$ cat src/rtl/instr_decode_queue_if.sv
// Handshake and decoded-field bundle between fetch, the decode queue and register read.
// The master side drives fetch words and consumes the head; the slave side is the queue.
interface instr_decode_queue_if #(
  parameter int DEPTH     = 4,
  parameter int IMM_WIDTH = 32
);
  localparam int CNT_W = $clog2(DEPTH + 1);

  logic                 flush;
  logic                 in_valid;
  logic                 in_ready;
  logic [31:0]          in_instr;
  logic                 out_valid;
  logic                 out_ready;
  logic [3:0]           out_group;
  logic [3:0]           out_ra;
  logic [3:0]           out_rb;
  logic [3:0]           out_rc;
  logic [3:0]           out_opcode;
  logic [IMM_WIDTH-1:0] out_imm;
  logic [1:0]           out_ldst_type;
  logic                 out_causes_stall;
  logic                 out_bad_group;
  logic [CNT_W-1:0]     count;
  logic                 stall_pending;

  modport master (
    output flush, in_valid, in_instr, out_ready,
    input  in_ready, out_valid, out_group, out_ra, out_rb, out_rc, out_opcode,
           out_imm, out_ldst_type, out_causes_stall, out_bad_group, count, stall_pending
  );

  modport slave (
    input  flush, in_valid, in_instr, out_ready,
    output in_ready, out_valid, out_group, out_ra, out_rb, out_rc, out_opcode,
           out_imm, out_ldst_type, out_causes_stall, out_bad_group, count, stall_pending
  );
endinterface

$ cat src/rtl/instr_decode_queue.sv
// Decoded-instruction queue: decodes fetch words on accept, buffers them in a circular
// array and tracks how many queued entries will stall so interrupts can be held off.
module instr_decode_queue #(
  parameter int         DEPTH                = 4,
  parameter int         IMM_WIDTH            = 32,
  parameter logic [3:0] CTRL_FLOW_BAD_OPCODE = 4'hC,
  parameter logic [3:0] IRETA_OPCODE         = 4'h2,
  parameter logic [3:0] IDSTA_OPCODE         = 4'h3
) (
  input  logic                  clk,
  input  logic                  rst_n,
  instr_decode_queue_if.slave   q
);
  localparam int PTR_W = $clog2(DEPTH);
  localparam int CNT_W = $clog2(DEPTH + 1);

  typedef struct packed {
    logic [3:0]           group;
    logic [3:0]           ra;
    logic [3:0]           rb;
    logic [3:0]           rc;
    logic [3:0]           opcode;
    logic [IMM_WIDTH-1:0] imm;
    logic [1:0]           ldst_type;
    logic                 causes_stall;
    logic                 bad_group;
  } entry_t;

  function automatic entry_t decode(input logic [31:0] instr);
    entry_t e;
    e       = '0;
    e.group = instr[31:28];
    e.ra    = instr[27:24];
    e.rb    = instr[23:20];
    case (instr[31:28])
      4'd0: begin
        e.rc     = instr[19:16];
        e.opcode = instr[3:0];
      end
      4'd1: begin
        e.opcode = instr[19:16];
        e.imm    = IMM_WIDTH'(instr[15:0]);
      end
      4'd2: begin
        e.opcode       = instr[19:16];
        e.imm          = IMM_WIDTH'($signed(instr[15:0]));
        e.causes_stall = (instr[19:16] < CTRL_FLOW_BAD_OPCODE);
      end
      4'd3, 4'd4: begin
        e.rc           = instr[19:16];
        e.opcode       = instr[3:0];
        e.causes_stall = (instr[3:0] < CTRL_FLOW_BAD_OPCODE);
      end
      4'd5: begin
        e.rc           = instr[19:16];
        e.opcode       = instr[15:12];
        e.imm          = IMM_WIDTH'($signed(instr[11:0]));
        e.ldst_type    = instr[13:12];
        e.causes_stall = 1'b1;
      end
      4'd6: begin
        e.rc           = instr[19:16];
        e.opcode       = instr[3:0];
        e.causes_stall = (instr[3:0] == IRETA_OPCODE) || (instr[3:0] == IDSTA_OPCODE);
      end
      default: begin
        // Unknown groups become a NOP so downstream never sees stray register indices.
        e           = '0;
        e.bad_group = 1'b1;
      end
    endcase
    return e;
  endfunction

  entry_t           mem_r [DEPTH];
  logic [PTR_W-1:0] wr_ptr_r;
  logic [PTR_W-1:0] rd_ptr_r;
  logic [CNT_W-1:0] count_r;
  logic [CNT_W-1:0] stall_cnt_r;

  entry_t           in_dec_s;
  entry_t           head_s;
  logic             push_s;
  logic             pop_s;
  logic             full_s;
  logic             empty_s;
  logic             stall_inc_s;
  logic             stall_dec_s;
  logic [CNT_W-1:0] count_nxt_s;
  logic [CNT_W-1:0] stall_cnt_nxt_s;

  // Handshake qualification and decode of the incoming word.
  always_comb begin
    in_dec_s    = decode(q.in_instr);
    head_s      = mem_r[rd_ptr_r];
    full_s      = (count_r == CNT_W'(DEPTH));
    empty_s     = (count_r == {CNT_W{1'b0}});
    push_s      = q.in_valid & ~full_s;
    pop_s       = q.out_ready & ~empty_s;
    stall_inc_s = push_s & in_dec_s.causes_stall;
    stall_dec_s = pop_s & head_s.causes_stall;
  end

  // Next occupancy and next stall-entry count; a simultaneous up and down cancel.
  always_comb begin
    count_nxt_s     = count_r;
    stall_cnt_nxt_s = stall_cnt_r;
    if (push_s && !pop_s) begin
      count_nxt_s = count_r + CNT_W'(1);
    end else if (pop_s && !push_s) begin
      count_nxt_s = count_r - CNT_W'(1);
    end else begin
      count_nxt_s = count_r;
    end
    if (stall_inc_s && !stall_dec_s) begin
      stall_cnt_nxt_s = stall_cnt_r + CNT_W'(1);
    end else if (stall_dec_s && !stall_inc_s) begin
      stall_cnt_nxt_s = stall_cnt_r - CNT_W'(1);
    end else begin
      stall_cnt_nxt_s = stall_cnt_r;
    end
  end

  // Pointer, occupancy and stall-count state; flush outranks any handshake.
  always_ff @(posedge clk or negedge rst_n) begin
    if (!rst_n) begin
      wr_ptr_r    <= {PTR_W{1'b0}};
      rd_ptr_r    <= {PTR_W{1'b0}};
      count_r     <= {CNT_W{1'b0}};
      stall_cnt_r <= {CNT_W{1'b0}};
    end else if (q.flush) begin
      wr_ptr_r    <= {PTR_W{1'b0}};
      rd_ptr_r    <= {PTR_W{1'b0}};
      count_r     <= {CNT_W{1'b0}};
      stall_cnt_r <= {CNT_W{1'b0}};
    end else begin
      if (push_s) begin
        wr_ptr_r <= wr_ptr_r + PTR_W'(1);
      end
      if (pop_s) begin
        rd_ptr_r <= rd_ptr_r + PTR_W'(1);
      end
      count_r     <= count_nxt_s;
      stall_cnt_r <= stall_cnt_nxt_s;
    end
  end

  // Entry storage; contents are deliberately left unreset.
  always_ff @(posedge clk) begin
    if (push_s && !q.flush) begin
      mem_r[wr_ptr_r] <= in_dec_s;
    end
  end

  assign q.in_ready         = ~full_s;
  assign q.out_valid        = ~empty_s;
  assign q.count            = count_r;
  assign q.stall_pending    = (stall_cnt_r != {CNT_W{1'b0}});
  assign q.out_group        = head_s.group;
  assign q.out_ra           = head_s.ra;
  assign q.out_rb           = head_s.rb;
  assign q.out_rc           = head_s.rc;
  assign q.out_opcode       = head_s.opcode;
  assign q.out_imm          = head_s.imm;
  assign q.out_ldst_type    = head_s.ldst_type;
  assign q.out_causes_stall = head_s.causes_stall;
  assign q.out_bad_group    = head_s.bad_group;
endmodule

$ cat src/flat_wrapper.sv
// flat-port wrapper written by rule: the top's interface ports become plain ports
module instr_decode_queue_flat 
#(
  parameter int         DEPTH                = 4,
  parameter int         IMM_WIDTH            = 32,
  parameter logic [3:0] CTRL_FLOW_BAD_OPCODE = 4'hC,
  parameter logic [3:0] IRETA_OPCODE         = 4'h2,
  parameter logic [3:0] IDSTA_OPCODE         = 4'h3
)
  (clk, rst_n, q_flush, q_in_valid, q_in_instr, q_out_ready, q_in_ready, q_out_valid, q_out_group, q_out_ra, q_out_rb, q_out_rc, q_out_opcode, q_out_imm, q_out_ldst_type, q_out_causes_stall, q_out_bad_group, q_count, q_stall_pending);
  instr_decode_queue_if #(.DEPTH(DEPTH), .IMM_WIDTH(IMM_WIDTH)) q_i ();
  input  logic clk;
  input  logic rst_n;
  input wire logic [$bits(q_i.flush)-1:0] q_flush;
  input wire logic [$bits(q_i.in_valid)-1:0] q_in_valid;
  input wire logic [$bits(q_i.in_instr)-1:0] q_in_instr;
  input wire logic [$bits(q_i.out_ready)-1:0] q_out_ready;
  output wire logic [$bits(q_i.in_ready)-1:0] q_in_ready;
  output wire logic [$bits(q_i.out_valid)-1:0] q_out_valid;
  output wire logic [$bits(q_i.out_group)-1:0] q_out_group;
  output wire logic [$bits(q_i.out_ra)-1:0] q_out_ra;
  output wire logic [$bits(q_i.out_rb)-1:0] q_out_rb;
  output wire logic [$bits(q_i.out_rc)-1:0] q_out_rc;
  output wire logic [$bits(q_i.out_opcode)-1:0] q_out_opcode;
  output wire logic [$bits(q_i.out_imm)-1:0] q_out_imm;
  output wire logic [$bits(q_i.out_ldst_type)-1:0] q_out_ldst_type;
  output wire logic [$bits(q_i.out_causes_stall)-1:0] q_out_causes_stall;
  output wire logic [$bits(q_i.out_bad_group)-1:0] q_out_bad_group;
  output wire logic [$bits(q_i.count)-1:0] q_count;
  output wire logic [$bits(q_i.stall_pending)-1:0] q_stall_pending;
  assign q_i.flush = q_flush;
  assign q_i.in_valid = q_in_valid;
  assign q_i.in_instr = q_in_instr;
  assign q_i.out_ready = q_out_ready;
  assign q_in_ready = q_i.in_ready;
  assign q_out_valid = q_i.out_valid;
  assign q_out_group = q_i.out_group;
  assign q_out_ra = q_i.out_ra;
  assign q_out_rb = q_i.out_rb;
  assign q_out_rc = q_i.out_rc;
  assign q_out_opcode = q_i.out_opcode;
  assign q_out_imm = q_i.out_imm;
  assign q_out_ldst_type = q_i.out_ldst_type;
  assign q_out_causes_stall = q_i.out_causes_stall;
  assign q_out_bad_group = q_i.out_bad_group;
  assign q_count = q_i.count;
  assign q_stall_pending = q_i.stall_pending;
  instr_decode_queue #(.DEPTH(DEPTH), .IMM_WIDTH(IMM_WIDTH), .CTRL_FLOW_BAD_OPCODE(CTRL_FLOW_BAD_OPCODE), .IRETA_OPCODE(IRETA_OPCODE), .IDSTA_OPCODE(IDSTA_OPCODE)) u_core (.clk(clk), .rst_n(rst_n), .q(q_i));
endmodule
$ cat config.mk
export PLATFORM = asap7
export DESIGN_NAME = instr_decode_queue_flat
export DESIGN_NICKNAME = d
export VERILOG_FILES = /design/src/rtl/instr_decode_queue_if.sv /design/src/rtl/instr_decode_queue.sv /design/src/flat_wrapper.sv
export SDC_FILE = /design/constraint.sdc
export NUM_CORES = 1
export LEC_CHECK = 0
export BUFFER_PORTS_ARGS = -buffer_cell BUFx2_ASAP7_75t_R
export CAP_MARGIN = 10
export CORE_MARGIN = 2
export CORE_UTILIZATION = 54
export CORNER = WC
export CTS_BUF_LIST = BUFx4_ASAP7_75t_R BUFx8_ASAP7_75t_R BUFx16f_ASAP7_75t_R
export DETAILED_ROUTE_END_ITERATION = 10
export PLACE_DENSITY = 0.79
export SYNTH_ARGS = -nofsm -noshare
export SYNTH_HDL_FRONTEND = slang
export SYNTH_SLANG_ARGS = --single-unit
$ cat constraint.sdc
# times in ps, capacitances in fF
create_clock -name clk -period 490 [get_ports clk]
set_input_delay 49 -clock clk [delete_from_list [all_inputs] [get_ports clk]]
set_output_delay 49 -clock clk [all_outputs]
set_load 1 [all_outputs]
==> Yosys cells after proc, flatten, opt, wreduce, memory -nomap -nowiden <==
Memories as Yosys holds them, arrays and structs flattened.
Index checks and enable logic that the tools add are counted.
{ "word_totals": {"reg_bits": 10, "latch_bits": 0, "ramBits": 224, "romBits": 0, "input_bits": 37, "elab_cells": 70, "mem_count": 1} }
{ "classes": {"addsub": 6, "mul": 0, "n_div": 0, "n_lt_le_gt_ge": 2, "eq_ne": 9, "shifts": 0, "mux": 19, "n_bitwise": 6, "n_reduce_logical": 23} }
{ "memory_table": {"columns": ["memory", "words", "word_bits", "read_ports", "rd_clocked_by_memory_dff", "wr", "line_no", "source"], "rows": [
  ["u_core.mem_r", 4, 56, 1, 0, 1, "instr_decode_queue.sv:75", "entry_t mem_r [DEPTH];"]
]} }
{ "op_table": {"columns": ["cell", "n"], "rows": [
  ["32-bit case mux with 3 select lines", 1],
  ["3-bit two-way mux", 6],
  ["4-bit by 2-bit equality test with 1-bit output, second input constant", 4],
  ["4-bit by 3-bit equality test with 1-bit output, second input constant", 3],
  ["12-bit two-way mux", 1],
  ["4-bit case mux with 3 select lines", 1],
  ["2-bit two-way mux", 5],
  ["3-bit nonzero test", 3],
  ["4-bit less-than comparator, second input constant", 2],
  ["7-bit OR reduction", 1],
  ["3-bit by 1-bit adder with 3-bit output, second input constant", 2],
  ["3-bit by 1-bit subtractor with 3-bit output, second input constant", 2],
  ["1-bit logical AND", 5],
  ["1-bit zero test", 5],
  ["5-bit OR reduction", 1],
  ["2-bit by 1-bit adder with 2-bit output, second input constant", 2],
  ["1-bit AND", 4],
  ["4-bit by 1-bit equality test with 1-bit output, second input constant", 1],
  ["4-bit zero test", 1],
  ["4-bit two-way mux", 1],
  ["1-bit case mux with 4 select lines", 1],
  ["2-bit nonzero test", 2],
  ["2-bit OR reduction", 2],
  ["4-bit OR reduction", 1],
  ["5 further kinds", 8]
]} }

==> Depth between registers and ports, before layout <==
Gate-level depths: netlist of the first run.
{ "logic_depth": {"word_depth": 9, "depth_mapped": 10, "depth_no_buf": 9} }

==> Worst setup path before layout of the first run <==
OpenSTA, ideal clock, no wires.
{ "synth_path": {"path_kind": "reg2reg", "from": "register u_core.count_r[1], in the netlist u_core.q.count[1]", "to": "register u_core.count_r[2], in the netlist u_core.q.count[2]", "setup_ps": 33.9, "arrival_ps": 461.9, "required_ps": 456.1, "slack_ps": -5.8, "stages_incl_launch_ff": 11, "period_less_slack_ps": 495.8, "path_cell_list": "DFFASRHQNx1 -> NAND2x1 -> OR2x2 -> BUFx3 -> AND2x4 -> AND2x2 -> FAx1 -> NOR2x1 -> AO32x1 -> XNOR2x2 -> AND2x2"} }
{ "synth_via": {"elab_cells_between_ends": 16, "cone_classes": "2 x add/sub; 1 x eq/ne; 3 x mux; 4 x bitwise; 6 x reduce/logical"} }
{ "synth_lines": {"columns": ["item", "line_no", "source"], "rows": [
  ["from (decl)", "instr_decode_queue.sv:78", "logic [CNT_W-1:0] count_r;"],
  ["from (signal assigned)", "instr_decode_queue.sv:129", "count_r <= {CNT_W{1'b0}};"],
  ["from (signal assigned)", "instr_decode_queue.sv:134", "count_r <= {CNT_W{1'b0}};"],
  ["from (signal assigned)", "instr_decode_queue.sv:143", "count_r <= count_nxt_s;"],
  ["3-bit equality test (*)", "instr_decode_queue.sv:96", "full_s = (count_r == CNT_W'(DEPTH));"],
  ["1-bit NOT (*)", null, null],
  ["via q_in_ready", "flat_wrapper.sv:18", "output wire logic [$bits(q_i.in_ready)-1:0] q_in_ready;"],
  ["1-bit AND (*)", "instr_decode_queue.sv:98", "push_s = q.in_valid & ~full_s;"],
  ["1-bit logical AND or 1-bit zero test (tied branches)", "instr_decode_queue.sv:108, instr_decode_queue.sv:110", null],
  ["3-bit two-way mux or 1-bit logical AND (tied branches)", "instr_decode_queue.sv:108, instr_decode_queue.sv:110", null],
  ["3-bit two-way mux or 3-bit nonzero test (tied branches)", null, null]
]} }
Mark *: on every way through the listed nets, which the timed path passes. The rest lies on a longest branch. The select of a mux whose other input is x is not followed.
A chain may end at the register's enable or synchronous reset.

==> Worst setup path after layout of the first run <==
{ "layout_path": {"from": "register u_core.rd_ptr_r[1]", "to": "output port q_out_imm[30]"} }
{ "layout_via": {"elab_chain_cells": 1} }
{ "layout_rtl": {"columns": ["item", "line_no", "source"], "rows": [
  ["from (decl)", "instr_decode_queue.sv:77", "logic [PTR_W-1:0] rd_ptr_r;"],
  ["from (signal assigned)", "instr_decode_queue.sv:128", "rd_ptr_r <= {PTR_W{1'b0}};"],
  ["from (signal assigned)", "instr_decode_queue.sv:133", "rd_ptr_r <= {PTR_W{1'b0}};"],
  ["from (signal assigned)", "instr_decode_queue.sv:141", "rd_ptr_r <= rd_ptr_r + PTR_W'(1);"],
  ["memory read 4 x 56 bit", null, null],
  ["to (decl)", "flat_wrapper.sv:25", "output wire logic [$bits(q_i.out_imm)-1:0] q_out_imm;"]
]} }
Every way passes these cells.

==> results of run 1 <==
registers in the layout, summed over array words and instances, names as in the netlist:
register            flops
u_core.mem_r          160
u_core.q.count          3
u_core.rd_ptr_r         2
u_core.stall_cnt_r      3
u_core.wr_ptr_r         2
routing by layer:
metal	track usage [%]	up-vias	part of all wire, %
M1	-	3597	-
M2	19.6	4823	37
M3	18.2	606	49
M4	2.62	85	11
M5	1.65	0	2.2
M6	0	0	0
M7	0	-	0
worst paths after layout:
| path | startpoint | end | slack, ps | cells past startpoint |
|---|---|---|---|---|
| setup / recovery | u_core.rd_ptr_r[1]$_DFFE_PN0P_ | q_out_imm[30] | -70 | 6 |
| min in group asynchronous | rst_n | u_core.q.count[1]$_DFFE_PN0P_ | 17 | 7 |
| hold reg to reg | u_core.mem_r[1][0]$_DFFE_PP_ | u_core.mem_r[1][0]$_DFFE_PP_ | 84 | 1 |
| setup reg to reg | u_core.rd_ptr_r[1]$_DFFE_PN0P_ | u_core.stall_cnt_r[2]$_DFFE_PN0P_ | -18 | 10 |
| max in group asynchronous | rst_n | u_core.rd_ptr_r[1]$_DFFE_PN0P_ | 421 | 7 |
| hold / removal | q_in_instr[11] | u_core.mem_r[3][15]$_DFFE_PP_ | 4 | 5 |
metrics by stage:
| step | utilization (%) | setup slack [ps] | power [mW] |
|---|---|---|---|
| 5_1_grt | 66.8 | -82.8 | 1.64 |
| 4_1_cts | 66.1 | -57.2 | 1.58 |
| 3_3_place_gp | 58.6 | 36.2 | 1.17 |
| 6_report | 66.8 | -70.4 | 1.59 |
| 2_1_floorplan | - | 2.52 | 1.08 |
| 3_5_place_dp | 58.6 | 27.2 | 1.18 |
what timing repair did:
| action | in CTS | in global routing |
|---|---|---|
| hold endpoints to repair | 158 | 23 |
| pin swaps | 0 | 1 |
| endpoints found under the setup margin | 55 | 59 |
| gates resized for setup | 32 | 10 |
| cloned | 6 | 1 |
| setup buffers | 7 | 5 |
| hold buffers | 86 | 9 |
final cells by class:
class / instances / area (sq um)
clock inverters: 8 / 0.569
repair buffers: 236 / 19.7
inverters: 95 / 4.26
well taps: 108 / 3.15
tie cells: 11 / 0.481
clock buffers: 24 / 6.90
multi-input cells: 640 / 59.7
fillers: 1141 / 72.1
flip-flops and latches: 170 / 50.4
synth_stat cells, drive strengths merged, types with 2 or more instances:
cell,instances
DFFASRHQN,10
XNOR2,8
INV,95
AO222,2
OR3,6
AND4,7
NAND2,58
OA21,22
AO221,3
AO21,225
NOR2,122
BUF,90
AOI21,4
OA211,43
AND3,43
DFFHQN,160
AND2,65
OR4,9
OR2,15
worst register-to-register path, stage delays in order (launching register included):
cell,delay [ps]
DFFASRHQNx1,95
BUFx2,38
BUFx2,26
BUFx2,35
NAND2x1,17
OA211x2,59
OA211x2,67
AND3x1,37
NAND2x1,22
AND4x1,49
AO21x2,26
power breakdown:
group	switching, mW	internal (mW)	total, mW	leakage, nW
Sequential	0.0863	0.550	0.637	478
Combinational	0.240	0.327	0.568	1330
Clock	0.135	0.247	0.382	158
Total	0.461	1.12	1.59	1960
cells by family (layout without fill, tap and decap cells):
kind of cell	count (synthesis)	in the layout
buffers and inverters	185	363
AO/OA/AOI/OAI	302	303
AND/OR/NAND/NOR	327	327
adder cells (fa/ha/maj)	1	1
other	2	11
XOR/XNOR	9	9
flip-flops	170	170
==> run summary, run 1 <==
CP peak stage delay = 95 ps
Post-Synthesis Cells = 996
Worst-path fanout max = 13
Peak supply drop = 4330 uV
Rows = 54
Total Neg Setup Slack = -3585 ps
Worst setup EP type = output pin
Total track usage = 8.72%
Commonest non-fill, non-tap cell in the layout = AO21x1
CTS Sinks = 170
DR WL M4 = 295 um
First-pass GRT wire length = 4.14 mm
Fraction of the mapped netlist area in adder cells = 0.169%
Tmin final = 560 ps
Io pins = 99
Ys flop type = DFFHQNx1
Ys async rst share = 5.88%
Simple-gate area share of the yosys netlist = 24.0%
Post-synthesis xor/xnor area fraction = 1.19%
Slew @ Worst Pin = 184 ps
Placed Cells = 1146
Yosys Warn Count = 1
CP Data Arrival Time = 511 ps
Die area = 360 sq um
Unrepaired setup endpoints after global routing = yes
Worst setup path class = register to output pin
Cell Area, Synth = 121 sq um
Pwr Density = 10900 nW/um^2
CTS tree = done
Setup Viol. Count Final = 57
DR WL/cell = 2.06 um
Max Cap Viol = 0
Area grow syn2layout = 19.9%
Max_slew headroom = 42.4%
Post-route insts no fill = 1292
Minimum hold slack = 3.59 ps
Clk buf depth = 2
H-Tree Depth = 4
Yosys cell types = 35
Pin count of the biggest net entering global routing = 57
M2 wire length = 992 um
Vias in the first global route = 8259
Final Slew Violations = 0
Worst Slack Setup Final = -70.4 ps
Via count = 9111
Final WL = 2.67 mm
Gr ovfl total = 0
Die H = 19.0 um
Layout Skew = 23.1 ps
DR WL M3 = 1.32 mm
Drt drc = 0
Total CTS buffers = 17
Initial Utilization = 55.7%
Fmax achieved = 1.78 GHz
Critical Path Start Type = register
Final RePlAce weighted congestion = 0.559
CP Cell Sequence = BUFx6f > BUFx12f > NAND2x2 > OA211x2 > AO21x2 > BUFx2
Syn avg cell area = 0.122 sq um
WP data required = 441 ps
Placed Area = 127 sq um
CTS root buf = BUFx4
Most frequent cells in the layout = AO21x1, BUFx2, DFFHQNx1
Synth top area cells = DFFHQNx1, AO21x1, NOR2x1
Largest family of logic cells by synthesized area = simple AND/OR/NAND/NOR gates
Failing checks = setup timing
Via density = 7.05
Leakage = 1960 nW
Clk slew on worst S/H paths = 23 ps
Buffers on Ports = 97
Compound-Gate Fraction of Synth Area = 23.7%
Period utilization = 114%
Hold Path Class = input port to register
Clk Latency, worst-skew pair = 168 ps
Crit path buf inv count = 3
Top-area cell type share of the netlist area = 38.5%
# nets final = 1209
Synth area leader = DFFHQNx1
Fraction of layout cells with a size suffix above 1 = 36.7%
DRT antenna net count = 0
Diodes inserted = 0
Post-synthesis sequential area ratio = 41.7%
Critical-path cell with the highest stage delay = DFFASRHQNx1
Top delay family on crit path = buffers and inverters
Die X = 19.0 um
Initial drt markers = 151
First-pass iteration count of the detailed router = 4
Outcome = finished, violations left
Post-detail-place hpwl = 1.66 mm
Design Area, Final = 145 sq um
Hold Violations, Final = 0
Yosys reg bits = 170
Core area = 217 sq um
(Power assumes the default switching activity.)
==> run 2, diff against run 1 <==
--- a/config.mk
+++ b/config.mk
@@ -7,12 +7,14 @@
 export LEC_CHECK = 0
 export BUFFER_PORTS_ARGS = -buffer_cell BUFx2_ASAP7_75t_R
 export CAP_MARGIN = 10
+export CELL_PAD_IN_SITES_DETAIL_PLACEMENT = 0
+export CELL_PAD_IN_SITES_GLOBAL_PLACEMENT = 1
 export CORE_MARGIN = 2
-export CORE_UTILIZATION = 54
+export CORE_UTILIZATION = 42
 export CORNER = WC
 export CTS_BUF_LIST = BUFx4_ASAP7_75t_R BUFx8_ASAP7_75t_R BUFx16f_ASAP7_75t_R
 export DETAILED_ROUTE_END_ITERATION = 10
-export PLACE_DENSITY = 0.79
+export PLACE_DENSITY_LB_ADDON = 0.1
 export SYNTH_ARGS = -nofsm -noshare
 export SYNTH_HDL_FRONTEND = slang
 export SYNTH_SLANG_ARGS = --single-unit
==> run 2 against run 1 <==
  * The run still ends with setup timing unresolved
  * Count of clock-buffer cells in the layout down 5
  * Sequential cell count did not move
  * Final area grew 3.0%
  * Non-clock buffer count grew 15
  * Critical path depth unchanged
  * Power grew 1.3%
  * Clock power is 3% lower
  * Sequential share of layout area is 1.0 points lower
==> run summary, run 2 (same netlist as run 1, synthesis figures left out) <==
Worst r2r path cells = 9
Via count = 8987
Drt drc = 0
Pwr Density = 10700 nW/um^2
Commonest non-fill, non-tap cell in the layout = AO21x1
# fillers = 1605
Hold path depth = 4
Minimum hold slack = 2.46 ps
Fin util = 52.9%
# nets final = 1224
Crit path buf inv count = 3
Slew @ Worst Pin = 202 ps
R2r startpoint = u_core.rd_ptr_r[1]$_DFFE_PN0P_
Clk slew on worst S/H paths = 24 ps
Critical Path Start Type = register
Gr ovfl total = 0
Die area = 440 sq um
CP Data Arrival Time = 509 ps
HP Start = q_in_instr[15]
Area grow syn2layout = 23.6%
Total CTS buffers = 17
Worst setup path class = register to output pin
Buffers on Ports = 97
Final Slew Violations = 0
First-pass iteration count of the detailed router = 4
Final RePlAce weighted congestion = 0.532
Clk Latency, worst-skew pair = 161 ps
Initial Utilization = 42.8%
First-pass GRT wire length = 4.44 mm
Failing checks = setup timing
Largest register FFs = 160
Fraction of layout cells with a size suffix above 1 = 38.1%
Vias in the first global route = 8135
Critical-path cell with the highest stage delay = DFFASRHQNx1
Io pins = 99
DRT antenna net count = 0
WHS Endpoint = u_core.mem_r[2][19]$_DFFE_PP_
Via density = 6.80
Top delay family on crit path = compound AO/OA/AOI/OAI gates
Layout Skew = 12.3 ps
Tmin final = 558 ps
Worst setup EP type = output pin
Post-detail-place hpwl = 1.84 mm
WP data required = 441 ps
Leakage = 2080 nW
Die H = 21.0 um
Final WL = 3.02 mm
DR WL/cell = 2.28 um
Clk buf depth = 2
Reg area = 50.4 sq um
Unrepaired setup endpoints after global routing = yes
Fmax achieved = 1.79 GHz
CTS tree = done
Peak supply drop = 3160 uV
CTS Sinks = 170
CTS root buf = BUFx4
Initial drt markers = 261
Outcome = finished, violations left
Endpoint of the worst-slack reg-to-reg timing path = u_core.stall_cnt_r[2]$_DFFE_PN0P_
Diodes inserted = 0
Worst-path fanout max = 8
Hold Violations, Final = 0
Max Cap Viol = 0
CP peak stage delay = 95 ps
Rows = 62
H-Tree Depth = 4
Largest Register = u_core.mem_r
Period utilization = 114%
Die X = 21.0 um
Most frequent cells in the layout = AO21x1, BUFx2, DFFHQNx1
Multi-input gate area = 60.1 sq um
Pin count of the biggest net entering global routing = 48
Max_slew headroom = 36.9%
Hold Path Class = input port to register
Core area = 283 sq um
Setup Viol. Count Final = 55
Internal reg-to-reg setup slack = 0.01 ps
Total track usage = 8.07%
CP Cell Sequence = BUFx6f > BUFx12f > NAND2x2 > OA211x2 > AO21x2 > BUFx3
Worst Slack Setup Final = -68.0 ps
==> run 2: cell count changes in the layout (fill, tap and decap cells not counted), moves of 4 or more <==
cell          before  now
NAND2x2            2    9
NAND2x1           56   49
BUFx3              9   55
BUFx2            205  163
INVx2              9    4
BUFx12f            4    9
BUFx6f            11   16
CKINVDCx5p33       0    4
BUFx4f             1    5
==> run 2: routing by layer <==
metal / global-route usage (%) / routed length (um)
M6: 0 / 0
M5: 1.96 / 88
M2: 18.7 / 1270
M7: 0 / 0
M3: 16.1 / 1450
M4: 2.48 / 209
==> run 2: final cells by class <==
| class | count | area share, % |
|---|---|---|
| tie | 11 | 0.322 |
| timing repair buffer | 251 | 15.1 |
| multi-input combinational | 640 | 40.2 |
| clock inverter | 12 | 1.50 |
| sequential | 170 | 33.7 |
| clock buffer | 19 | 3.93 |
| inverter | 95 | 2.85 |
| tap | 124 | 2.42 |
==> run 2: worst max-delay path by stage <==
stage	start	slack, ps	cells past startpoint	end
global placement	u_core.rd_ptr_r[1]$_DFFE_PN0P_	31	6	q_out_bad_group
floorplan	u_core.q.count[1]$_DFFE_PN0P_	3	10	u_core.q.count[2]$_DFFE_PN0P_
CTS	u_core.rd_ptr_r[1]$_DFFE_PN0P_	-75	5	q_out_imm[19]
finish	u_core.rd_ptr_r[1]$_DFFE_PN0P_	-68	6	q_out_imm[18]
detailed placement	u_core.rd_ptr_r[1]$_DFFE_PN0P_	28	6	q_out_imm[14]
global route	u_core.rd_ptr_r[1]$_DFFE_PN0P_	-85	6	q_out_imm[17]
==> run 2: worst register-to-register path: stages, from the launching register on <==
cell	delay (ps)
DFFASRHQNx1	95
BUFx3	47
BUFx3	39
NAND2x1	15
OA211x2	57
OA211x2	66
AND3x1	37
NAND2x1	23
AND4x1	49
AO21x2	26
==> run 2: through the flow <==
step	setup WS [ps]	cell area, sq um	setup TNS (ps)	std cells	power, mW
after floorplan	2.52	122	0	1005	1.08
after global placement	30.5	129	0	1174	1.19
after detailed placement	28.5	129	0	1174	1.19
after CTS	-74.5	148	-3650	1314	1.60
after global routing	-85.2	150	-3999	1322	1.66
final	-68.0	150	-3127	1322	1.61
==> run 2: power breakdown <==
part / internal (mW) / total (mW) / switching (mW)
Sequential: 0.550 / 0.637 / 0.0865
Combinational: 0.350 / 0.598 / 0.247
Clock: 0.221 / 0.371 / 0.150
==> run 2: what timing repair did <==
action                     in CTS  in global routing
hold endpoints to repair      155                  3
gates cloned                   12                  5
hold buffers                   91                  3
setup buffers                   7                  1
pin swaps                       2                  7
gates resized for setup        98                 20
setup endpoints to repair      54                 58
==> run 3, diff against run 2 <==
--- a/config.mk
+++ b/config.mk
@@ -8,9 +8,9 @@
 export BUFFER_PORTS_ARGS = -buffer_cell BUFx2_ASAP7_75t_R
 export CAP_MARGIN = 10
 export CELL_PAD_IN_SITES_DETAIL_PLACEMENT = 0
-export CELL_PAD_IN_SITES_GLOBAL_PLACEMENT = 1
+export CELL_PAD_IN_SITES_GLOBAL_PLACEMENT = 2
 export CORE_MARGIN = 2
-export CORE_UTILIZATION = 42
+export CORE_UTILIZATION = 35
 export CORNER = WC
 export CTS_BUF_LIST = BUFx4_ASAP7_75t_R BUFx8_ASAP7_75t_R BUFx16f_ASAP7_75t_R
 export DETAILED_ROUTE_END_ITERATION = 10
==> run 3 against run 2 <==
  * The flow still finishes with violations (setup timing)
  * Global-route usage shrank 0.56 points
  * Power shrank 0.51%
  * Worst setup slack gained 13 ps
  * Sequential cell count is the same
  * Count of clock-buffer cells in the layout grew 2
  * Critical path type unchanged
  * Final area shrank 0.44%
  * Hold slack gained 4.1 ps
==> run summary, run 3 (same netlist as run 1, synthesis figures left out) <==
Gr ovfl total = 0
H-Tree Depth = 4
Period utilization = 111%
Clk Latency, worst-skew pair = 161 ps
Hold Path Class = input port to register
Max_slew headroom = 44.5%
R2r startpoint = u_core.rd_ptr_r[1]$_DFFE_PN0P_
Final Slew Violations = 0
Worst Slack Setup Final = -55.2 ps
Total CTS buffers = 17
Fin util = 43.8%
Total Neg Setup Slack = -2810 ps
Area grow syn2layout = 23.0%
Slew @ Worst Pin = 178 ps
Outcome = finished, violations left
Post-detail-place hpwl = 2.00 mm
Total track usage = 7.51%
Clk slew on worst S/H paths = 23 ps
First-pass GRT wire length = 4.75 mm
Die area = 511 sq um
Worst setup EP type = output pin
Die X = 22.6 um
Unrepaired setup endpoints after global routing = yes
CTS tree = done
CTS root buf = BUFx4
Hold path depth = 5
Worst r2r path cells = 10
Clk buf depth = 2
# nets final = 1232
CTS Sinks = 170
Endpoint of the worst-slack reg-to-reg timing path = u_core.stall_cnt_r[2]$_DFFE_PN0P_
Core area = 340 sq um
Rows = 68
Diodes inserted = 0
Peak supply drop = 3450 uV
Initial Utilization = 35.6%
Initial drt markers = 126
Placed Area = 130 sq um
Vias in the first global route = 8280
Critical Path Start Type = register
Setup Viol. Count Final = 56
Final RePlAce weighted congestion = 0.534
Drt drc = 0
Minimum hold slack = 6.56 ps
Place WS = 25.7 ps
Worst-path fanout max = 8
Failing checks = setup timing
Tmin final = 545 ps
Hold Violations, Final = 0
CP Data Arrival Time = 496 ps
Commonest non-fill, non-tap cell in the layout = AO21x1
Leakage = 2070 nW
Layout Skew = 11.4 ps
Largest register FFs = 160
Max Cap Viol = 0
Pwr Density = 10700 nW/um^2
Via density = 6.74
Design Area, Final = 149 sq um
WHS Endpoint = u_core.mem_r[0][7]$_DFFE_PP_
Final WL = 3.18 mm
First-pass iteration count of the detailed router = 3
Pin count of the biggest net entering global routing = 31
DRT antenna net count = 0
Die H = 22.6 um
DR WL/cell = 2.36 um
Worst setup path class = register to output pin
WP data required = 441 ps
Most frequent cells in the layout = AO21x1, BUFx2, DFFHQNx1
Largest Register = u_core.mem_r
Fraction of layout cells with a size suffix above 1 = 38.7%
HP Start = q_in_instr[3]
Buffers on Ports = 97
Fmax achieved = 1.83 GHz
Internal reg-to-reg setup slack = -2 ps
Via count = 9051
Io pins = 99
[run 3: cell count changes in the layout (fill, tap and decap cells not counted), moves of 2 or more]
cell,change
BUFx16f,-2
BUFx2,+11
BUFx3,-4
BUFx4f,+2
BUFx5,+4
BUFx6f,-3
BUFx8,+2
CKINVDCx5p33,-4
INVx2,+5
NAND2x1,-2
NAND2x2,+2
[run 3: stage by stage]
stage / std cells / power (mW)
final: 1343 / 1.60
after global routing: 1343 / 1.66
after detailed placement: 1190 / 1.19
after floorplan: 1005 / 1.08
after CTS: 1340 / 1.60
after global placement: 1190 / 1.19
[run 3: final cells by class]
| type | count | area, sq um |
|---|---|---|
| tap | 136 | 3.97 |
| timing repair buffer | 259 | 22.8 |
| tie | 11 | 0.481 |
| inverter | 95 | 4.26 |
| clock inverter | 11 | 0.802 |
| fill | 1852 | 191 |
| sequential | 170 | 50.4 |
| multi-input combinational | 640 | 60.2 |
| clock buffer | 21 | 6.01 |
[run 3: where the power goes]
group | leakage (nW) | internal [mW] | total [mW] | switching, mW
logic | 1450 | 0.351 | 0.603 | 0.250
clock network | 142 | 0.218 | 0.357 | 0.138
registers | 478 | 0.550 | 0.638 | 0.0876
total | 2070 | 1.12 | 1.60 | 0.476
[run 3: repair_timing]
action,4_1_cts,5_1_grt
resized for setup,92,21
hold buffers,96,2
endpoints found under the hold margin,159,3
pin swaps,1,3
cloned,12,0
setup buffers,10,1
endpoints found under the setup margin,55,57
[run 3: worst max path at each step]
stage	from	to	slack [ps]
finish	u_core.rd_ptr_r[1]$_DFFE_PN0P_	q_out_imm[7]	-55
CTS	u_core.rd_ptr_r[1]$_DFFE_PN0P_	q_out_imm[25]	-60
global route	u_core.rd_ptr_r[1]$_DFFE_PN0P_	q_out_imm[17]	-78
detailed placement	u_core.q.count[1]$_DFFE_PN0P_	u_core.mem_r[2][1]$_DFFE_PP_	26
floorplan	u_core.q.count[1]$_DFFE_PN0P_	u_core.q.count[2]$_DFFE_PN0P_	3
global placement	u_core.q.count[1]$_DFFE_PN0P_	u_core.mem_r[2][1]$_DFFE_PP_	28
[run 3: critical path, stage by stage (launching register included)]
cell	delay (ps)
DFFASRHQNx1	86
BUFx6f	39
BUFx12f	34
BUFx12f	34
NAND2x1	14
OA211x2	52
AO21x1	36
BUFx3	29
[run 3: metal layers]
layer / up-vias / global-route usage (%) / wire [um]
M1: 3643 / - / -
M2: 5006 / 18.0 / 1440
M3: 333 / 14.7 / 1490
M4: 69 / 2.17 / 178
M5: 0 / 1.60 / 68
M6: 0 / 0 / 0
M7: - / 0 / 0
